### src/rtl/pipe_scheduler.sv
// pipe_scheduler: shares one external fixed-latency pipelined datapath among
// N_REQ requesters. Picks one requester per cycle, feeds its operand into the
// datapath, and carries valid/ID tokens alongside so each result comes back
// tagged with its requester. A full output stage with no consumer stalls the
// whole pipeline through dp_en.
//
// Build option: define PIPE_SCHED_FIXED_PRIO_EN to replace round-robin
// arbitration with fixed priority (lowest index wins, no rotation pointer).
module pipe_scheduler #(
  parameter int N_REQ   = 2,
  parameter int WIDTH   = 8,
  parameter int LATENCY = 8,
  localparam int ID_W   = (N_REQ > 1) ? $clog2(N_REQ) : 1
) (
  input  logic                   clk,
  input  logic                   rst,
  input  logic                   en,
  input  logic [N_REQ-1:0]       req_valid,
  output logic [N_REQ-1:0]       req_ready,
  input  logic [N_REQ*WIDTH-1:0] req_data,
  output logic                   dp_en,
  output logic [WIDTH-1:0]       dp_in,
  input  logic [WIDTH-1:0]       dp_out,
  output logic                   rsp_valid,
  input  logic                   rsp_ready,
  output logic [WIDTH-1:0]       rsp_data,
  output logic [ID_W-1:0]        rsp_id
);

  // Token pipeline, one entry per datapath stage.
  logic [LATENCY-1:0] vld_q;
  logic [ID_W-1:0]    id_q [LATENCY];

  logic               found;
  logic [ID_W-1:0]    grant;
  logic               accept;

`ifndef PIPE_SCHED_FIXED_PRIO_EN
  logic [ID_W-1:0]    rr_q;
`endif

  // The datapath and the token pipeline move together; a held result freezes
  // everything behind it, bubbles included. Reset also freezes the datapath.
  assign dp_en = en & ~rst & ~(vld_q[LATENCY-1] & ~rsp_ready);

  // Pick the winning requester for this cycle.
  always_comb begin
    // NOTE: every variable gets a default before any conditional write, so no
    // path leaves it unassigned and no latch is inferred.
    found = 1'b0;
    grant = '0;
`ifndef PIPE_SCHED_FIXED_PRIO_EN
    // First pass: indices at or above the pointer, in ascending order.
    for (int r = 0; r < N_REQ; r++) begin
      if (!found && req_valid[r] && (ID_W'(r) >= rr_q)) begin
        found = 1'b1;
        grant = ID_W'(r);
      end
    end
`endif
    // Second pass (or the only pass for fixed priority): wrap to index 0.
    for (int r = 0; r < N_REQ; r++) begin
      if (!found && req_valid[r]) begin
        found = 1'b1;
        grant = ID_W'(r);
      end
    end
  end

  // A grant only turns into a transfer when the pipeline is advancing.
  assign accept = dp_en & found;

  // Drive the one-hot accept and steer the winner's operand into the datapath.
  always_comb begin
    req_ready = '0;
    dp_in     = '0;
    for (int r = 0; r < N_REQ; r++) begin
      if (accept && (grant == ID_W'(r))) begin
        req_ready[r] = 1'b1;
        dp_in        = req_data[r*WIDTH +: WIDTH];
      end
    end
  end

  // Advance valid/ID tokens in lockstep with the datapath stages.
  always_ff @(posedge clk) begin
    // NOTE: the token arrays are state that decides rsp_valid, so unlike a
    // plain data buffer they must be cleared on reset; in-flight work is
    // dropped and the shared datapath is reset with the same signal.
    if (rst) begin
      vld_q <= '0;
      for (int k = 0; k < LATENCY; k++) id_q[k] <= '0;
    end else if (dp_en) begin
      // NOTE: non-blocking assignments make every stage load the value its
      // predecessor held before the edge, giving a true shift register.
      vld_q[0] <= accept;
      id_q[0]  <= grant;
      for (int k = 1; k < LATENCY; k++) begin
        vld_q[k] <= vld_q[k-1];
        id_q[k]  <= id_q[k-1];
      end
    end
  end

`ifndef PIPE_SCHED_FIXED_PRIO_EN
  // Rotate the round-robin pointer past the requester just served.
  always_ff @(posedge clk) begin
    if (rst) begin
      rr_q <= '0;
    end else if (accept) begin
      rr_q <= (grant == ID_W'(N_REQ - 1)) ? '0 : grant + 1'b1;
    end
  end
`endif

  assign rsp_valid = vld_q[LATENCY-1];
  assign rsp_id    = id_q[LATENCY-1];
  assign rsp_data  = dp_out;

endmodule
### config.mk
export PLATFORM = ihp-sg13g2
export DESIGN_NAME = pipe_scheduler
export DESIGN_NICKNAME = d
export VERILOG_FILES = /design/src/rtl/pipe_scheduler.sv
export SDC_FILE = /design/constraint.sdc
export NUM_CORES = 1
export LEC_CHECK = 0
export CORE_AREA = 20 20 83 86
export DETAILED_ROUTE_END_ITERATION = 10
export DIE_AREA = 0 0 103 106
export DONT_BUFFER_PORTS = 1
export PLACE_DENSITY_LB_ADDON = 0.1
export SLEW_MARGIN = 20
export SYNTH_ARGS = -nofsm -noshare
export SYNTH_HDL_FRONTEND = slang
export SYNTH_SLANG_ARGS = --single-unit
### constraint.sdc
create_clock -name clk -period 1.1 [get_ports clk]
set_input_delay 0 -clock clk [delete_from_list [all_inputs] [get_ports clk]]
set_output_delay 0 -clock clk [all_outputs]
set_load 0.01 [all_outputs]
==> results of run 1 <==
report_power, final:
| group | internal, mW | switching (mW) |
|---|---|---|
| Sequential | 0.844 | 0.00349 |
| Combinational | 0.0350 | 0.0477 |
| Clock | 0.0985 | 0.147 |
placed cells by master (no fill, tap or decap), drive strengths merged:
cell type / count
a21o: 3
a21oi: 10
and4: 2
buf: 17
dfrbpq: 17
dlygate4sd3: 4
inv: 18
nand2: 2
nand2b: 3
nand3: 31
nor2b: 3
nor3: 2
nor4: 1
o21ai: 14
tiehi: 17
stage by stage:
step / area [um^2] / power (mW) / util (%)
after CTS: 1920 / 1.18 / 50.8
after global routing: 1940 / 1.22 / 51.3
final: 1940 / 1.18 / 51.3
after global placement: 1790 / 0.930 / 47.5
after detailed placement: 1790 / 0.931 / 47.5
after floorplan: 1920 / 0.942 / -
worst max-delay path, stage by stage, from the launching register on:
cell           delay (ns)
dfrbpq_1             0.25
nor2b_2              0.15
nor3_1               0.05
a21o_1               0.10
dlygate4sd3_1        0.37
path summary, 6_finish.rpt:
| kind | start | endpoint | slack, ns |
|---|---|---|---|
| worst max-delay path | vld_q[7] | rr_q | 0.08 |
| worst min-delay path | dp_out[4] | rsp_data[4] | 0.000007 |
| worst max register to register | vld_q[7] | rr_q | 0.08 |
| worst min register to register | vld_q[4] | vld_q[5] | 0.29 |
metal layers:
layer   vias up  track usage, %  wire (um)
Metal1      439               -          -
Metal2      360            12.3       1930
Metal3       16            6.52       1320
Metal4        0           0.184         52
Metal5        -               0          0
repair_timing:
item | in CTS | in global routing
resized for setup | 0 | 1
hold buffers | 4 | 0
hold endpoints to repair | 6 | 0
setup buffers | 0 | 2
setup endpoints to repair | 0 | 1
synth_stat cells:
master	n	share of area, %
and4_1	2	1.6
o21ai_1	14	7.0
nand2b_1	2	1.0
inv_1	15	4.5
dfrbpq_1	17	46
nand3_1	31	16
buf_2	1	0.50
tiehi	1	0.40
buf_1	10	4.0
buf_8	4	5.2
nor4_1	1	0.60
buf_4	2	1.6
nand2_2	1	0.60
nand2b_2	1	0.80
a21oi_1	10	5.0
nor2b_1	2	1.0
nor3_1	2	1.0
nor2b_2	1	0.70
nand2_1	1	0.40
a21o_1	3	2.1
kinds of logic (layout without fill, tap and decap cells):
logic type	count (synthesis)	count (layout)	synth area share [%]
AO/OA/AOI/OAI	27	27	14.2
other	1	17	0.402
flip-flops	17	17	46.2
buffers and inverters	32	39	15.9
AND/OR/NAND/NOR	44	44	23.3
flip-flops by register name, summed over array words and instances (netlist names):
register,flops
id_q,8
rr_q,1
vld_q,8
area by class of cell:
cell class | count | share of cell area (%)
sequential | 17 | 43.0
clock inverter | 3 | 0.843
inverter | 15 | 4.21
timing repair buffer | 16 | 8.15
clock buffer | 5 | 2.34
multi-input combinational | 71 | 35.1
tie | 17 | 6.37
==> results.md, run 1 <==
* Outcome: completed
* Initial DRT Pass Iterations at 4
* Gpl congestion at 0.475
* Synth Warn # at 1
* Die Y at 106 um
* GRT Residual Overflow at 0
* Area occupied by multi-input gates at 680 um^2
* Crit path capture type: flop
* RSZ-0062 raised after global routing: false
* Critical path arrival at 1.10 ns
* Worst EP required at 1.18 ns
* Initial antenna violation count at 0
* Final Worst Setup Slack at 0.0795 ns
* Final ANT Viol Nets at 0
* Hold Crit Class: input pin to primary output
* Post-route clock skew at 0.00709 ns
* Skew-Pair Late Insertion Delay at 0.19 ns
* Initial Util at 47.8%
* Total Routing Usage GR at 4.52%
* Worst reg-to-reg path cell count at 4
* Largest net degree at the start of global routing at 13
* Final WL at 3.31 mm
* Via density at 5.66
* Synth-to-layout area growth at 7.44%
* Seq/Total Area, Yosys at 46.2%
* P_leak at 118 nW
* Worst VDD drop at 0.00424 V
* Max-fanout violation count at 0
* CTS tree: done
* Fin. Hold Viols at 0
* Distinct cells, synth at 20
* DP HPWL at 2.60 mm
* Via count at 815
* PD cells at 607 nW/um^2
* Final std cells w/o fill at 144
* Syn_area_per_cell at 14.9 um^2
* Number of max-cap violations at 0
* Reg clk slew, reported paths at 0.06 ns
* Final min period at 1.02 ns
* Clk buf depth at 2
* Register area at 833 um^2
* H-tree depth at 2
* Slew @ Worst Pin at 0.150 ns
* Synth Instances at 121
* Inst Count DP at 130
* CP Launch Type: flop
* # diodes at 0
* Die Span X at 103 um
* Die area at 10900 um^2
* Worst hold slack at 0.00000742 ns
* Wire per inst at 23.0 um
* Fmax at 980 MHz
* # rows at 16
* Initial DRC count at 49
* Post-Syn Area at 1800 um^2
* # setup viols final at 0
* # Taps at 0
* Clock sinks at 17
* Nets at 173
* First-pass GRT wire length at 5.21 mm
* Place WS at 0.178 ns
* Crit path kind: flop to flop
* Max transition margin at 94.0%
* CORE AREA at 3770 um^2
* IO Port Bufs at 0
* CTS root buffer: buf_2
* Num CTS Buffers at 5
* Crit-path max FO at 4
* Hold depth at 0
* Fill count at 233
* Period utilization at 92.8%
* Number of global-route vias before repair at 844
* Share of layout cells above drive strength 1 at 8.33%
* # IOs at 51
* Fin. max-slew vios at 0
* Setup TNS at 0 ns
* Yosys reg bits at 17
* Drc violations at 0
No activity file was read; power rests on OpenSTA's default activity.
==> run 2, diff against run 1 <==
Settings changed: BUFFER_PORTS_ARGS from default to -buffer_cell sg13g2_buf_1, DONT_BUFFER_PORTS 1 to default, PLACE_DENSITY from default to 0.78, PLACE_DENSITY_LB_ADDON 0.1 to default.
==> run 2 against run 1 <==
Compared with the run above: global-route usage grew 0.44 points; worst hold slack is the same; final cell count grew 21%; sequential power is essentially flat; non-clock buffer count grew 30; fmax grew 3.8%; die area is the same; clock power shrank 5%; critical endpoint is now dp_in[1].
==> results.md, run 2 (synthesis results as in run 1) <==
* Area occupied by multi-input gates at 677 um^2
* Drc violations at 0
* Initial antenna violation count at 0
* DP HPWL at 2.98 mm
* Initial Util at 47.8%
* Die Span X at 103 um
* Crit path capture type: primary output
* Initial DRC count at 56
* Hold Path End: rsp_data[4]
* Worst-path cell chain: nand2b_1 > buf_1 > nand3_1 > a21oi_1 > buf_1
* Largest net degree at the start of global routing at 9
* # Taps at 0
* Worst reg-to-reg setup slack at 0.15 ns
* Hold Crit Class: input pin to primary output
* First-pass GRT wire length at 5.74 mm
* Wire per inst at 20.6 um
* Placed Area at 2050 um^2
* Final core utilization at 56.0%
* Hold depth at 0
* H-tree depth at 2
* Max transition margin at 93.4%
* Fmax at 1020 MHz
* Setup TNS at 0 ns
* # rows at 16
* RSZ-0062 raised after global routing: false
* Worst EP required at 1.10 ns
* Nets at 203
* Final ANT Viol Nets at 0
* CP Launch Type: flop
* # IOs at 51
* Most common cell after layout, fill and taps aside: buf_1
* Fill count at 231
* Slew @ Worst Pin at 0.164 ns
* Final min period at 0.983 ns
* Share of layout cells above drive strength 1 at 5.17%
* Via density at 5.39
* CORE AREA at 3770 um^2
* Inst Count DP at 166
* CP max stage delay at 0.20 ns
* Synth-to-layout area growth at 17.1%
* GRT Residual Overflow at 0
* Reg clk slew, reported paths at 0.05 ns
* Max-fanout violation count at 0
* Skew-Pair Late Insertion Delay at 0.18 ns
* Worst VDD drop at 0.00445 V
* Crit path kind: flop to primary output
* Crit-path max FO at 8
* CTS tree: done
* Hold Path Origin: dp_out[4]
* Most frequent CP cell: buf_1
* Period utilization at 89.4%
* # diodes at 0
* Hold Buf Count CTS at 0
* Fin. Hold Viols at 0
* Initial DRT Pass Iterations at 4
* Number of max-cap violations at 0
* Num CTS Buffers at 5
* Fin. max-slew vios at 0
* Critical path arrival at 0.98 ns
* P_leak at 108 nW
* Clk buf depth at 2
* CTS root buffer: buf_2
* Total Routing Usage GR at 4.96%
* Worst r2r src: vld_q[7]
* Crit-path leading delay family: buffers and inverters
* Post-route cell area at 2110 um^2
* Buf+Inv Stages, Crit Path at 2
* Via count at 937
* Final std cells w/o fill at 174
* Slowest stage cell, crit path: dfrbpq_1
* Biggest regs: id_q: 8 flops, vld_q: 8 flops, rr_q: 1 flops
* # setup viols final at 0
* Power consumption at 1.19 mW
* Post-route clock skew at 0.00155 ns
* Number of global-route vias before repair at 875
* Register area at 833 um^2
* Final WL at 3.58 mm
* PD cells at 562 nW/um^2
* Most frequent cells in the layout: 45 x buf_1, 31 x nand3_1, 18 x inv_1
* Reg-to-Reg End: vld_q[7]
* Worst reg-to-reg path cell count at 4
* IO Port Bufs at 34
* Clock sinks at 17
* Gpl congestion at 0.506
* Die Y at 106 um
* Number of gates resized after CTS at 0
* Post-CTS setup buffer count at 0
* Outcome: completed
* Die area at 10900 um^2
## run 2: worst max path at each step
stage,from,to,cells past startpoint
after CTS,rr_q,dp_in[1],5
after detailed placement,vld_q[7],vld_q[7],4
after floorplan,vld_q[7],id_q[0][1],5
after global placement,vld_q[7],vld_q[7],4
final,rr_q,dp_in[1],5
after global routing,rr_q,dp_in[1],5
## run 2: area by class of cell
| type | instances | area share [%] |
|---|---|---|
| clock buffers | 5 | 2.15 |
| clock inverters | 3 | 0.773 |
| inverters | 15 | 3.87 |
| multi-input cells | 71 | 32.0 |
| flip-flops and latches | 17 | 39.4 |
| tie cells | 17 | 5.84 |
| repair buffers | 46 | 15.9 |
## run 2: stage by stage
stage / hold slack (ns) / setup WS [ns]
after global routing: 0.0000826 / 0.0184
after global placement: 0.0000401 / 0.241
final: 0.00000742 / 0.117
after floorplan: 0.0587 / 0.353
after CTS: 0.0000401 / 0.110
after detailed placement: 0.0000401 / 0.178
## run 2: power breakdown
group | internal, mW | switching [mW]
sequential | 0.845 | 0.00362
combinational | 0.0409 | 0.0630
clock | 0.0983 | 0.135
## run 2: routing by layer
| metal | routed length [um] | up-vias | GRT usage, % |
|---|---|---|---|
| Metal2 | 2140 | 404 | 14.8 |
| Metal4 | 138 | 0 | 0.138 |
| Metal1 | - | 500 | - |
| Metal3 | 1300 | 33 | 6.29 |
| Metal5 | 0 | - | 0 |
==> run 3, diff against run 2 <==
Clock period 1.1 ns to 1.2 ns, I/O delays scaled along.
==> run 3 against run 2 <==
Compared with the run above: sequential power decreased by 8.4%; register-to-register slack improved by 0.03 ns; flip-flop and latch count unchanged; clock power decreased by 9.0%; largest cell class unchanged; largest power group unchanged.
==> results.md, run 3 (synthesis results as in run 1) <==
* Outcome: completed
* Slowest stage cell, crit path: dfrbpq_1
* Worst reg-to-reg setup slack at 0.18 ns
* Hold Crit Class: input pin to primary output
* Worst EP required at 1.24 ns
* # Taps at 0
* Initial DRT Pass Iterations at 4
* Skew-Pair Late Insertion Delay at 0.19 ns
* Initial DRC count at 77
* H-tree depth at 2
* Reg clk slew, reported paths at 0.06 ns
* Nets at 202
* Number of max-cap violations at 0
* Biggest regs: id_q: 8 flops, vld_q: 8 flops, rr_q: 1 flops
* CP max stage delay at 0.22 ns
* Wire per inst at 20.9 um
* DR WL Metal3 at 1.34 mm
* Final min period at 1.02 ns
* CORE AREA at 3770 um^2
* Fin. max-slew vios at 0
* Placed Area at 2040 um^2
* Number of gates resized after CTS at 0
* Internal power at 902 uW
* Psw at 182 uW
* Final core utilization at 55.7%
* Gpl congestion at 0.505
* Fmax at 981 MHz
* Critical path arrival at 1.06 ns
* Worst-path cell chain: nand2b_2 > a21o_1 > buf_1 > o21ai_1
* Via density at 5.18
* Setup TNS at 0 ns
* Die area at 10900 um^2
* # setup viols final at 0
* Sw frac at 16.8%
* Crit path capture type: flop
* Final std cells w/o fill at 173
* Comb pwr share at 8.6%
* Clk buf depth at 2
* Num CTS Buffers at 5
* IO Port Bufs at 34
* Via count at 896
* Crit-path leading delay family: compound AO/OA/AOI/OAI gates
* Number of global-route vias before repair at 915
* First-pass GRT wire length at 5.89 mm
* Max-fanout violation count at 0
* Final WL at 3.62 mm
* Share of layout cells above drive strength 1 at 4.62%
* Post-CTS setup buffer count at 0
* Hold Buf Count CTS at 0
* Worst hold slack at 0.00000742 ns
* # diodes at 0
* Crit path kind: flop to flop
* CP Launch Type: flop
* DRT Metal2 WL at 2.19 mm
* Synth-to-layout area growth at 16.6%
* Initial Util at 47.8%
* Buf+Inv Stages, Crit Path at 1
* Worst VDD drop at 0.00203 V
* Most frequent cells in the layout: 45 x buf_1, 31 x nand3_1, 18 x inv_1
* # rows at 16
* Post-route clock skew at 0.0125 ns
* Post-route cell area at 2100 um^2
* Max transition margin at 93.0%
* RSZ-0062 raised after global routing: false
* Largest net degree at the start of global routing at 9
* Fin. Hold Viols at 0
* Die Y at 106 um
* # IOs at 51
* CTS root buffer: buf_2
* Drc violations at 0
* Clk pwr share at 19.6%
* DP HPWL at 3.04 mm
* Metal4 routed WL at 92 um
* P_leak at 107 nW
* GRT Residual Overflow at 0
* Most common cell after layout, fill and taps aside: buf_1
* Setup crit end: id_q[0][3]
* Die Span X at 103 um
* Worst reg-to-reg path cell count at 4
* Inst Count DP at 165
* Period utilization at 84.9%
* Worst r2r src: vld_q[7]
* Reg-to-Reg End: id_q[0][3]
* Register share of total power at 71.8%
* CTS tree: done
* Total Routing Usage GR at 5.05%
* Final ANT Viol Nets at 0
* Critical path origin: vld_q[7]
* Crit-path max FO at 8
* Initial antenna violation count at 0
* Clock sinks at 17
* PD cells at 515 nW/um^2
* Slew @ Worst Pin at 0.176 ns
* CP Depth at 4
[run 3: changes by cell type in the layout (fill, tap and decap cells not counted), sizes merged]
cell and change:
buf -1
[run 3: layer usage]
layer	up-vias	GRT usage (%)	share of wire, %
Metal2	373	14.4	60
Metal4	0	0.138	2.5
Metal5	-	0	0
Metal3	24	6.81	37
Metal1	499	-	-
[run 3: worst min path at each step]
stage                   start     endpoint  slack (ns)  depth (start not counted)
floorplan                 rst     vld_q[0]        0.06                          1
global placement    dp_out[1]  rsp_data[1]     0.00004                          0
detailed placement  dp_out[1]  rsp_data[1]     0.00004                          0
CTS                 dp_out[1]  rsp_data[1]     0.00004                          0
global route        dp_out[0]  rsp_data[0]     0.00008                          0
finish              dp_out[4]  rsp_data[4]    0.000007                          0
[run 3: power groups by stage]
stage	logic, mW	clock network (mW)	registers [mW]
global route	0.105	0.245	0.776
floorplan	0.0747	0	0.789
CTS	0.0930	0.225	0.777
detailed placement	0.0925	0	0.790
global placement	0.0893	0	0.790
finish	0.0935	0.212	0.778
[run 3: area by class of cell]
class | instances | area (um^2)
fill | 233 | 1670
sequential | 17 | 833
multi-input combinational | 71 | 677
timing repair buffer | 45 | 327
tie | 17 | 123
inverter | 15 | 81.6
clock buffer | 5 | 45.4
clock inverter | 3 | 16.3
[run 3: stage by stage]
step | setup slack, ns | power, mW
after floorplan | 0.453 | 0.864
after global placement | 0.304 | 0.879
after detailed placement | 0.214 | 0.883
after CTS | 0.176 | 1.10
after global routing | 0.0822 | 1.13
final | 0.181 | 1.08
[run 3: worst register-to-register path: stages (launching register included)]
cell and delay, ns:
dfrbpq_1 0.22, nand2b_2 0.13, a21o_1 0.22, buf_1 0.18
o21ai_1 0.12
